--- config.mk ---
export PLATFORM = asap7
export DESIGN_NAME = quantizador
export DESIGN_NICKNAME = d
export VERILOG_FILES = /design/src/rtl/quantizador.sv
export SDC_FILE = /design/constraint.sdc
export NUM_CORES = 1
export LEC_CHECK = 0
export BUFFER_PORTS_ARGS = -buffer_cell BUFx4_ASAP7_75t_R
export CAP_MARGIN = 20
export CORE_ASPECT_RATIO = 0.9
export CORE_MARGIN = 1
export CORE_UTILIZATION = 55
export CORNER = TC
export CTS_BUF_LIST = BUFx16f_ASAP7_75t_R
export CTS_CLUSTER_SIZE = 10
export DETAILED_ROUTE_END_ITERATION = 8
export PLACE_DENSITY = 0.74
export SLEW_MARGIN = 10
export SYNTH_ARGS = -nofsm -noshare
export SYNTH_HDL_FRONTEND = slang
export SYNTH_SLANG_ARGS = --single-unit
--- constraint.sdc ---
# times in ps, capacitances in fF
create_clock -name clk -period 3910 [get_ports clk]
set_clock_uncertainty 15 [all_clocks]
set_input_delay 782 -clock clk [delete_from_list [all_inputs] [get_ports clk]]
set_output_delay 782 -clock clk [all_outputs]
set_load 3 [all_outputs]
--- src/rtl/quantizador.sv ---
// Forward quantizer for 4x4 transform blocks: Z = sign(W) * ((|W| * MF + f) >> qbits),
// with per-block QP/intra latched at position 0 and a nonzero count on the last level.
module quantizador #(
  parameter int DATA_W = 16,
  parameter int OUT_W  = 16
) (
  input  logic                     clk,
  input  logic                     reset,
  input  logic                     in_valid,
  output logic                     in_ready,
  input  logic signed [DATA_W-1:0] in_coef,
  input  logic [5:0]               in_qp,
  input  logic                     in_intra,
  output logic                     out_valid,
  input  logic                     out_ready,
  output logic signed [OUT_W-1:0]  out_level,
  output logic                     out_last,
  output logic [4:0]               out_nz
);

  localparam int COEF_W = 14;
  localparam int PROD_W = 30;
  localparam int SUM_W  = 31;
  localparam int OFS_W  = 23;

  // Returns {qp/6, qp%6} as a constant table, so no divider is built.
  function automatic logic [6:0] qp_split(input logic [5:0] qp);
    logic [6:0] r;
    r = '0;
    for (int i = 0; i < 52; i++) begin
      if (qp == 6'(i)) r = {4'(i / 6), 3'(i % 6)};
    end
    return r;
  endfunction

  // cls: 0 = both even, 1 = both odd, 2 = mixed
  function automatic logic [COEF_W-1:0] mf_lookup(input logic [2:0] qpm, input logic [1:0] cls);
    logic [COEF_W-1:0] r;
    r = '0;
    case (qpm)
      3'd0:    r = (cls == 2'd0) ? 14'd13107 : (cls == 2'd1) ? 14'd5243 : 14'd8066;
      3'd1:    r = (cls == 2'd0) ? 14'd11916 : (cls == 2'd1) ? 14'd4660 : 14'd7490;
      3'd2:    r = (cls == 2'd0) ? 14'd10082 : (cls == 2'd1) ? 14'd4194 : 14'd6554;
      3'd3:    r = (cls == 2'd0) ? 14'd9362  : (cls == 2'd1) ? 14'd3647 : 14'd5825;
      3'd4:    r = (cls == 2'd0) ? 14'd8192  : (cls == 2'd1) ? 14'd3355 : 14'd5243;
      default: r = (cls == 2'd0) ? 14'd7282  : (cls == 2'd1) ? 14'd2893 : 14'd4559;
    endcase
    return r;
  endfunction

  function automatic logic [OFS_W-1:0] round_offset(input logic [3:0] qpd, input logic intra);
    logic [OFS_W-1:0] r;
    r = '0;
    for (int i = 0; i < 9; i++) begin
      if (qpd == 4'(i)) r = intra ? OFS_W'((1 << (15 + i)) / 3) : OFS_W'((1 << (15 + i)) / 6);
    end
    return r;
  endfunction

  // Largest magnitude is 13107, so the low OUT_W bits of the shifted sum are exact.
  function automatic logic signed [OUT_W-1:0] quantize(input logic [PROD_W-1:0] prod,
                                                       input logic [3:0] qpd,
                                                       input logic intra,
                                                       input logic sign);
    logic [SUM_W-1:0]        sum;
    logic [SUM_W-1:0]        mag;
    logic [4:0]              qbits;
    logic signed [OUT_W-1:0] m;
    qbits = 5'd15 + {1'b0, qpd};
    sum   = {1'b0, prod} + SUM_W'(round_offset(qpd, intra));
    mag   = sum >> qbits;
    m     = mag[OUT_W-1:0];
    return sign ? -m : m;
  endfunction

  logic                    adv, in_xfer, out_xfer, rdy_en;
  logic [3:0]              pos;
  logic [5:0]              qp_l, qp_c, qp_eff;
  logic                    intra_l, intra_eff;
  logic [3:0]              qpd_eff;
  logic [2:0]              qpm_eff;
  logic [1:0]              cls;
  logic [DATA_W-1:0]       abs_w;
  logic [COEF_W-1:0]       mf;

  logic                    vld_p1, sign_p1, intra_p1, last_p1;
  logic [PROD_W-1:0]       prod_p1;
  logic [3:0]              qpd_p1;

  logic                    vld_p2, last_p2;
  logic signed [OUT_W-1:0] level_p2;
  logic [4:0]              nz_acc;

  assign adv      = out_ready || !vld_p2;
  assign in_ready = adv && rdy_en;
  assign in_xfer  = in_valid && in_ready;
  assign out_xfer = vld_p2 && out_ready;

  // Position 0 uses its own freshly presented parameters, not the stale latch.
  assign qp_c      = (in_qp > 6'd51) ? 6'd51 : in_qp;
  assign qp_eff    = (pos == 4'd0) ? qp_c : qp_l;
  assign intra_eff = (pos == 4'd0) ? in_intra : intra_l;
  assign {qpd_eff, qpm_eff} = qp_split(qp_eff);
  assign mf        = mf_lookup(qpm_eff, cls);

  always_comb begin
    cls   = 2'd2;
    abs_w = in_coef[DATA_W-1] ? -in_coef : in_coef;
    if (!pos[2] && !pos[0]) cls = 2'd0;
    else if (pos[2] && pos[0]) cls = 2'd1;
  end

  always_ff @(posedge clk or negedge reset) begin
    if (!reset) begin
      rdy_en   <= 1'b0;
      pos      <= '0;
      qp_l     <= '0;
      intra_l  <= 1'b0;
      vld_p1   <= 1'b0;
      vld_p2   <= 1'b0;
      last_p2  <= 1'b0;
      level_p2 <= '0;
      nz_acc   <= '0;
    end else begin
      rdy_en <= 1'b1;
      if (in_xfer) begin
        pos <= pos + 4'd1;
        if (pos == 4'd0) begin
          qp_l    <= qp_c;
          intra_l <= in_intra;
        end
      end
      // S1 -> S2 boundary: round, shift and restore sign
      if (adv) begin
        vld_p1   <= in_xfer;
        vld_p2   <= vld_p1;
        last_p2  <= vld_p1 && last_p1;
        level_p2 <= quantize(prod_p1, qpd_p1, intra_p1, sign_p1);
      end
      if (out_xfer) begin
        nz_acc <= last_p2 ? 5'd0 : nz_acc + {4'd0, level_p2 != '0};
      end
    end
  end

  // Input -> S1 boundary: magnitude times MF
  always_ff @(posedge clk) begin
    if (adv) begin
      sign_p1  <= in_coef[DATA_W-1];
      prod_p1  <= PROD_W'(abs_w) * PROD_W'(mf);
      qpd_p1   <= qpd_eff;
      intra_p1 <= intra_eff;
      last_p1  <= (pos == 4'd15);
    end
  end

  assign out_valid = vld_p2;
  assign out_level = level_p2;
  assign out_last  = last_p2;
  assign out_nz    = last_p2 ? nz_acc + {4'd0, level_p2 != '0} : 5'd0;

endmodule
* Yosys cells after proc, flatten, opt, wreduce, memory -nomap -nowiden
Cells that the tools add are included.
W data, S select, Z words.
** Storage, ports and cells
- Flip-flop bits (word level) :: 73
** Cells by class
- Equal/unequal tests :: 65
- $add $sub $neg :: 6
- Muxes and demuxes :: 92
- Magnitude comparators :: 1
- Shift-type cells :: 1
- Multiply operators :: 1
- Reductions and logical operators :: 16
** Operator list (number)
- $mux W7 :: 45
- $mux W23 :: 9
- $eq A6 B6 Y1 const B :: 20
- $mux W14 :: 7
- $eq A6 B5 Y1 const B :: 16
- $pmux W14 S5 :: 1
- $mux W13 :: 4
- $eq A6 B4 Y1 const B :: 8
- $mux W16 :: 3
- $mux W12 :: 3
- $neg A16 Y16 :: 2
- $add A30 B23 Y31 :: 1
- $shr A31 B5 Y16 :: 1
- $mul A16 B14 Y30 :: 1
- $eq A6 B3 Y1 const B :: 4
- $mux W22 :: 1
- $mux W21 :: 1
- $mux W20 :: 1
- $mux W19 :: 1
- $mux W18 :: 1
- $mux W17 :: 1
- $eq A4 B3 Y1 const B :: 4
- $reduce_bool A16 Y1 :: 1
- $mux W15 :: 1
- 25 further kinds :: 45

* Depth between registers and ports, before layout
Gate-level depths: netlist of the first run.
- Depth after elaboration :: 58
- Depth in mapped cells :: 45
- Depth with buffers taken out :: 40

* Worst setup path after synthesis of the first run
Ideal clock, no wire load.
- Path kind :: in2reg
- From :: in in_qp[4]
- To :: reg prod_p1[25]
- Library setup time :: 5.7 ps
- Arrival time :: 2057.6 ps
- Buffers on the path :: 4
- Setup slack :: 1831.7 ps
- Stages on the path :: 41
- Data required time :: 3889.3 ps
- Cells stage by stage :: OA211x2 OA221x2 OR4x1 OA211x2 OR3x1 BUFx4f OR3x2 AOI22x1 OA22x2 OR2x2 AND3x1 BUFx2 BUFx2 NOR2x1 FAx1 INVx1 FAx1 XOR2x2 [5 not listed] INVx1 FAx1 MAJx2 MAJx2 MAJx2 MAJx2 MAJx2 MAJx2 MAJx2 MAJx2 MAJx2 AOI21x1 AO21x1 AO21x1 AO21x1 AO21x1 XNOR2x2 OA21x2
** On the way
- Longest elaborated chain between the ends :: 58
- Elaborated cells on any way between the ends :: 112
** RTL lines
- start: declaration :: line 12 : input logic [5:0] in_qp,
- $gt A6 B6 Y1 :: line 100 : assign qp_c = (in_qp > 6'd51) ? 6'd51 : in_qp;
- $mux W6 * :: line 100
- $mux W6 *
- $eq A6 B1 Y1 :: line 31 : if (qp == 6'(i)) r = {4'(i / 6), 3'(i % 6)};
- $mux W1 :: line 31
- $mux W2 :: line 31
- $mux W7 (45 in a row) :: line 31
- $mux W3 (3 in a row) :: line 31
- $mux W3 * :: line 31
- $eq A3 B3 Y1, or another cell as far along :: line 40 : case (qpm)
- $pmux W14 S5 * :: line 40
- $mul A16 B14 Y30 * :: line 150 : prod_p1 <= PROD_W'(abs_w) * PROD_W'(mf);
- end signal: assignment :: line 150
- end: declaration :: line 87 : logic [PROD_W-1:0] prod_p1;
Every way passes the cells marked *; elsewhere a longest branch is shown, timed or not.
A chain may end at the register's enable or synchronous reset.

* Final worst setup path of the first run
Ends and elaborated chain as after synthesis.

==> impl_metrics.tcl, run 1 <==
set metrics [dict create \
    status "completed" \
    rsz0062_at_grt "no" \
    multiInputGateArea_um2 169 \
    slew_headroom_pct 31.1 \
    period_minus_slack_ps 2194 \
    first_iter_violations 411 \
    yosysMostFrequentCell "INVx1" \
    crit_type "input pin to flip-flop" \
    critical_path.most_common_cell "MAJx2" \
    num_vias 15594 \
    min_from "last_p1$_DFFE_PP_" \
    grt_max_degree 53 \
    hold_class "flip-flop to flip-flop" \
    clock.fmax_mhz 456 \
    ys_seq_area_share_pct 11.3 \
    dieArea_um2 471 \
    cpPeakStageDelay_ps 91 \
    synth_commonest_cells "INVx1 (300), NOR2x1 (172), FAx1 (150)" \
    fillers 2031 \
    setup_violations 0 \
    drc 0 \
    slowest_stage "AND3x1" \
    syn_area_per_cell_um2 0.113 \
    crit_fanout 18 \
    clock_latency_ps 51 \
    start_util_pct 56.2 \
    drt-m2-wl_um 1540 \
    required_ps 3936 \
    critPathLaunch "in_qp[4]" \
    cts.clk_slew.worst_paths_ps 12 \
    io_pins 51 \
    yosys-top-cells-area "FAx1 (14%), XNOR2x2 (8.5%), NOR2x1 (7.1%)" \
    dr.pass1.iters 4 \
    fp-row-count 68 \
    cts_sinks 72 \
    cts_setup_buffers 0 \
    setup_tns_ps 0 \
    yosys_warnings 1 \
    area_growth_pct 3.58 \
    routed-wl-m3_um 2160 \
    dr_wl_m4_um 401 \
    cts.htree.levels 3 \
    port_buffers 50 \
    routed_wl_um 4150 \
    ys_ff_latch 72 \
    synth_top_area_share_pct 14.4 \
    end_kind "flip-flop" \
    die_x_um 22.8 \
    startpoint_type "input pin" \
    dp_hpwl_um 3400 \
    cts_tree "done" \
    die_y_um 20.7 \
    post_cts_resized 0 \
    vias_per_cell 7.64 \
    core_um2 380 \
    synth_area_um2 213 \
    fin_nets 2076 \
    ctsRootBufferMaster "BUFx16f" \
    r2r_start "pos[0]$_DFFE_PN0P_" \
    drv_slew 0 \
    drv_cap 0 \
    antenna_left 0 \
    layout-drive-gt1-share_pct 35.2 \
    cp.arrival_ps 2219 \
    hold_violations 0 \
    numCtsBuffers 9 \
    cts.path.max_buffers 2 \
    synth_ff_type "DFFHQNx1" \
    grt_first_pass_wirelength_um 6880 \
    antenna_cells 0 \
    worst_pin_slew_ps 220 \
    cts-hold-fix-buffers 0 \
    synthCells 1892 \
    min_period_over_period_pct 56.1 \
    track_usage_pct 10.8 \
    overflow 0 \
    regArea_um2 24.1 \
    netlist-cell-type-count 48 \
    wl_per_cell_um 2.03 \
    grt_pass1_vias 14531 \
    async_flop_share_pct 50.0 \
    synth_top_cell_by_area "FAx1" \
    routabilityCongestion 0.602 \
]
==> flip-flops by register name, summed over array words and instances (netlist names), 4 cells and up <==
name,flops
pos,4
qp_l,6
qpd_p1,4
prod_p1,29
nz_acc,5
out_level,16
==> cell usage in the layout (no fill, tap or decap), types with 42 or more instances in the layout <==
cell,n
AND2x2,143
AND3x1,55
AO21x1,98
BUFx4,50
FAx1,150
INVx1,300
NAND2x1,86
NOR2x1,172
OA21x2,88
OR2x2,102
OR3x1,75
XNOR2x2,113
XOR2x2,42
==> critical path, delay by kind of cell <==
| kind | cells | cell delay [ps] |
|---|---|---|
| compound gates | 11 | 298 |
| xor+xnor | 2 | 84 |
| fa+ha+maj | 14 | 556 |
| buf+inv | 4 | 112 |
| simple gates | 7 | 376 |
==> cells by family after synthesis <==
logic type / count (synthesis) / synth area share, %
simple gates: 694 / 29.3
buf+inv: 395 / 9.61
compound gates: 387 / 21.4
fa+ha+maj: 187 / 16.6
xor+xnor: 156 / 11.7
flops: 72 / 11.3
other cells: 1 / 0.0205
==> per-layer routing <==
layer  up-vias  share of wire, %  global-route usage, %
M5           0               1.2                   1.43
M7           -                 0                      0
M1        5829                 -                      -
M2        8803                37                   26.1
M6           0                 0                      0
M4          60               9.7                   1.85
M3         902                52                   23.0
==> area by class of cell <==
type | instances | area share [%]
Multi-Input combinational cell | 1424 | 76.3
Sequential cell | 72 | 10.9
Inverter | 300 | 5.94
Timing Repair Buffer | 55 | 2.53
Tap cell | 136 | 1.80
Clock buffer | 9 | 1.31
Tie cell | 37 | 0.733
Clock inverter | 7 | 0.442
==> metrics by stage <==
stage	worst slack [ps]	utilization, %	cell area (um2)	hold slack, ps	std cells
floorplan	1832	-	215	34.4	1928
CTS	1721	58.2	221	37.0	2040
detailed placement	1671	57.2	217	36.9	2024
global route	1668	58.2	221	38.7	2040
global placement	1685	57.1	217	36.5	2023
finish	1716	58.2	221	36.3	2040
==> final timing paths <==
check | endpoint | slack [ps] | depth (start not counted)
worst max-delay path | prod_p1[25]$_DFFE_PP_ | 1716 | 38
worst min-delay path | last_p1$_DFFE_PP_ | 36 | 1
worst max register to register | prod_p1[25]$_DFFE_PP_ | 2258 | 37
worst min register to register | last_p1$_DFFE_PP_ | 36 | 1
max in group asynchronous | out_level[3]$_DFFE_PN0P_ | 3112 | 1
min in group asynchronous | pos[2]$_DFFE_PN0P_ | 724 | 1
Power of run 1 is left out: the tool's default activity adds up to more than one toggle a clock period on the data nets, which glitch-free logic cannot reach.
==> run 2: changes to the inputs <==
Settings changed: PLACE_DENSITY 0.74 to 0.77.
Clock period 3910 ps to 1937 ps, I/O delays scaled along.
==> impl_metrics.tcl, run 2 (synthesized netlist as in run 1, its figures left out) <==
set metrics [dict create \
    status "completed" \
    largest_register_ffs 29 \
    critical_path.most_common_cell "MAJx2" \
    antenna_left 0 \
    r2r_cells 38 \
    setup_tns_ps 0 \
    core_um2 380 \
    crit_type "input pin to flip-flop" \
    drc 0 \
    hold_depth 1 \
    antenna_cells 0 \
    track_usage_pct 10.8 \
    slowest_stage "FAx1" \
    routed_wl_um 4130 \
    die_x_um 22.8 \
    numCtsBuffers 9 \
    ctsRootBufferMaster "BUFx16f" \
    start_util_pct 56.2 \
    hold_class "flip-flop to flip-flop" \
    min_from "last_p1$_DFFE_PP_" \
    layout-drive-gt1-share_pct 35.3 \
    io_pins 51 \
    crit_fanout 18 \
    fillers 1972 \
    startpoint_type "input pin" \
    hold_violations 0 \
    area_growth_pct 3.73 \
    clock_latency_ps 50 \
    cpPeakStageDelay_ps 82 \
    worst-path-buf-inv 5 \
    final_core_utilization_pct 58.3 \
    final_common_cell "INVx1" \
    grt_first_pass_wirelength_um 6860 \
    min_to "last_p1$_DFFE_PP_" \
    fp-row-count 68 \
    vias_per_cell 7.64 \
    wl_per_cell_um 2.02 \
    cts.path.max_buffers 2 \
    period_minus_slack_ps 1763 \
    r2r-end "prod_p1[25]$_DFFE_PP_" \
    cts_tree "done" \
    cts.clk_slew.worst_paths_ps 12 \
    dp_hpwl_um 3430 \
    cp_top_family "adder cells" \
    min_period_over_period_pct 91.0 \
    end_kind "flip-flop" \
    first_iter_violations 350 \
    multiInputGateArea_um2 169 \
    fin_nets 2078 \
    dr.pass1.iters 4 \
    drv_slew 0 \
    layout_common_cells "INVx1 (300), NOR2x1 (172), FAx1 (150)" \
    required_ps 1962 \
    rsz0062_at_grt "no" \
    post_cts_resized 0 \
    cts_sinks 72 \
    dieArea_um2 471 \
    worst_pin_slew_ps 207 \
    setup_violations 0 \
    port_buffers 50 \
    routabilityCongestion 0.601 \
    slew_headroom_pct 35.3 \
    die_y_um 20.7 \
    cp.arrival_ps 1789 \
    top_register "prod_p1" \
    drv_cap 0 \
    grt_max_degree 54 \
    r2r_start "pos[0]$_DFFE_PN0P_" \
    rrSetupSlack_ps 327 \
    cts_setup_buffers 0 \
    cts.htree.levels 3 \
    clock.fmax_mhz 567 \
    num_vias 15592 \
    regArea_um2 24.1 \
    overflow 0 \
    grt_pass1_vias 14531 \
    cts-hold-fix-buffers 0 \
]
[run 2: cell types whose count changed in the layout (fill, tap and decap cells not counted), sizes merged]
cell     delta
CKINVDC     +1
BUF         +2
INV         -1
[run 2: metrics by stage]
step	instances	area, um2	setup WS [ps]	hold WS [ps]
3_5_place_dp	2026	217	132	36.5
6_report	2042	221	174	36.3
5_1_grt	2042	221	128	37.8
3_3_place_gp	2025	217	154	36.4
4_1_cts	2042	221	181	36.6
2_1_floorplan	1928	215	253	34.4
[run 2: how the worst max path moves through the flow]
stage | start | to | slack [ps] | cells after the start
CTS | in_qp[4] | prod_p1[25]$_DFFE_PP_ | 181 | 39
global placement | in_qp[4] | prod_p1[25]$_DFFE_PP_ | 154 | 39
finish | in_qp[4] | prod_p1[25]$_DFFE_PP_ | 174 | 39
detailed placement | in_qp[4] | prod_p1[25]$_DFFE_PP_ | 132 | 39
floorplan | in_qp[4] | prod_p1[25]$_DFFE_PP_ | 253 | 41
global route | in_qp[4] | prod_p1[25]$_DFFE_PP_ | 128 | 39
[run 2: final cells by class]
type | count | area share, %
timing repair buffer | 57 | 2.61
tap | 136 | 1.79
multi-input combinational | 1424 | 76.2
tie | 37 | 0.731
clock buffer | 9 | 1.30
inverter | 300 | 5.93
sequential | 72 | 10.9
clock inverter | 7 | 0.507
[run 2: worst reg2reg max path, delay by kind of cell (launching register included)]
kind / cells / stage delay (ps)
adder cells (fa/ha/maj): 14 / 565
XOR/XNOR: 2 / 85
AND/OR/NAND/NOR: 8 / 425
AO/OA/AOI/OAI: 10 / 281
flip-flops: 1 / 107
buffers and inverters: 4 / 124
[run 2: layer usage]
metal | wire length, um | vias up | share of wire, % | track usage, %
M7 | 0 | - | 0 | 0
M4 | 456 | 69 | 11 | 2.08
M2 | 1480 | 8729 | 36 | 26.2
M3 | 2140 | 959 | 52 | 22.4
M6 | 0 | 0 | 0 | 0
M1 | - | 5833 | - | -
M5 | 60 | 2 | 1.5 | 1.62
Power of run 2 is left out for the same reason.
==> run 3: changes to the inputs <==
Settings changed: CTS_BUF_LIST BUFx16f_ASAP7_75t_R to not set.
==> impl_metrics.tcl, run 3 (synthesized netlist as in run 1, its figures left out) <==
set metrics [dict create \
    post_cts_resized 0 \
    drc 0 \
    largest_register_ffs 29 \
    period_minus_slack_ps 1744 \
    dr.pass1.iters 4 \
    clock_latency_ps 67 \
    cts.htree.levels 3 \
    cts.clk_slew.worst_paths_ps 29 \
    grt_pass1_vias 14531 \
    start_util_pct 56.2 \
    ctsRootBufferMaster "BUFx4" \
    routabilityCongestion 0.601 \
    antenna_left 0 \
    top_register "prod_p1" \
    slew_headroom_pct 34.8 \
    final_cells 2042 \
    cts-hold-fix-buffers 0 \
    cp.arrival_ps 1790 \
    cts_setup_buffers 0 \
    end_kind "flip-flop" \
    wl_per_cell_um 2.03 \
    layout-drive-gt1-share_pct 35.3 \
    overflow 0 \
    drv_cap 0 \
    min_period_over_period_pct 90.0 \
    track_usage_pct 10.8 \
    drv_slew 0 \
    core_um2 380 \
    clock.fmax_mhz 573 \
    dp_cells 2026 \
    numCtsBuffers 9 \
    final_common_cell "INVx1" \
    status "completed" \
    crit_type "input pin to flip-flop" \
    rsz0062_at_grt "no" \
    setup_tns_ps 0 \
    slowest_stage "FAx1" \
    port_buffers 50 \
    hold_violations 0 \
    cts.path.max_buffers 2 \
    dieArea_um2 471 \
    die_y_um 20.7 \
    setup_violations 0 \
    vias_per_cell 7.66 \
    cpPeakStageDelay_ps 82 \
    worst_pin_slew_ps 209 \
    die_x_um 22.8 \
    cts_tree "done" \
    io_pins 51 \
    num_vias 15641 \
    fp-row-count 68 \
    grt_max_degree 54 \
    area_growth_pct 2.80 \
    cts_sinks 72 \
    antenna_cells 0 \
    fin_nets 2078 \
    crit_fanout 18 \
    critical_path.most_common_cell "MAJx2" \
    dp_hpwl_um 3430 \
    first_iter_violations 365 \
    routed_wl_um 4140 \
    layout_common_cells "INVx1 (300), NOR2x1 (172), FAx1 (150)" \
    grt_first_pass_wirelength_um 6850 \
    rrSetupSlack_ps 323 \
    required_ps 1983 \
    startpoint_type "input pin" \
    hold_ws_ps 35.6 \
    hold_class "flip-flop to flip-flop" \
]
==> run 3: layer usage <==
metal  global-route usage [%]  wire, um
M4                       2.11       452
M2                       26.1      1490
M5                       1.62        61
M6                          0         0
M3                       22.4      2140
M7                          0         0
==> run 3: area by class of cell <==
cell class / instances / area (um2)
Clock buffer: 9 / 0.919
Clock inverter: 7 / 1.12
Fill cell: 1982 / 160
Inverter: 300 / 13.1
Multi-Input combinational cell: 1424 / 169
Sequential cell: 72 / 24.1
Tap cell: 136 / 3.97
Tie cell: 37 / 1.62
Timing Repair Buffer: 57 / 5.77
==> run 3: metrics by stage <==
stage	utilization (%)	setup slack (ps)	cell area, um2
6_report	57.7	193	219
5_1_grt	57.7	151	219
3_3_place_gp	57.2	154	217
3_5_place_dp	57.2	132	217
4_1_cts	57.7	201	219
2_1_floorplan	-	253	215
==> run 3: critical path: cells and delay by family <==
| kind | cells | cell delay [ps] |
|---|---|---|
| simple gates | 7 | 293 |
| fa+ha+maj | 14 | 563 |
| buf+inv | 5 | 150 |
| xor+xnor | 2 | 85 |
| compound gates | 11 | 298 |
==> run 3: worst paths after layout <==
kind	from	end	depth (start not counted)
worst min register to register	last_p1$_DFFE_PP_	last_p1$_DFFE_PP_	1
worst max-delay path	in_qp[4]	prod_p1[25]$_DFFE_PP_	39
min in group asynchronous	reset	pos[2]$_DFFE_PN0P_	1
worst min-delay path	last_p1$_DFFE_PP_	last_p1$_DFFE_PP_	1
worst max register to register	pos[0]$_DFFE_PN0P_	prod_p1[25]$_DFFE_PP_	38
max in group asynchronous	reset	out_level[3]$_DFFE_PN0P_	1
Power of run 3 is left out for the same reason.
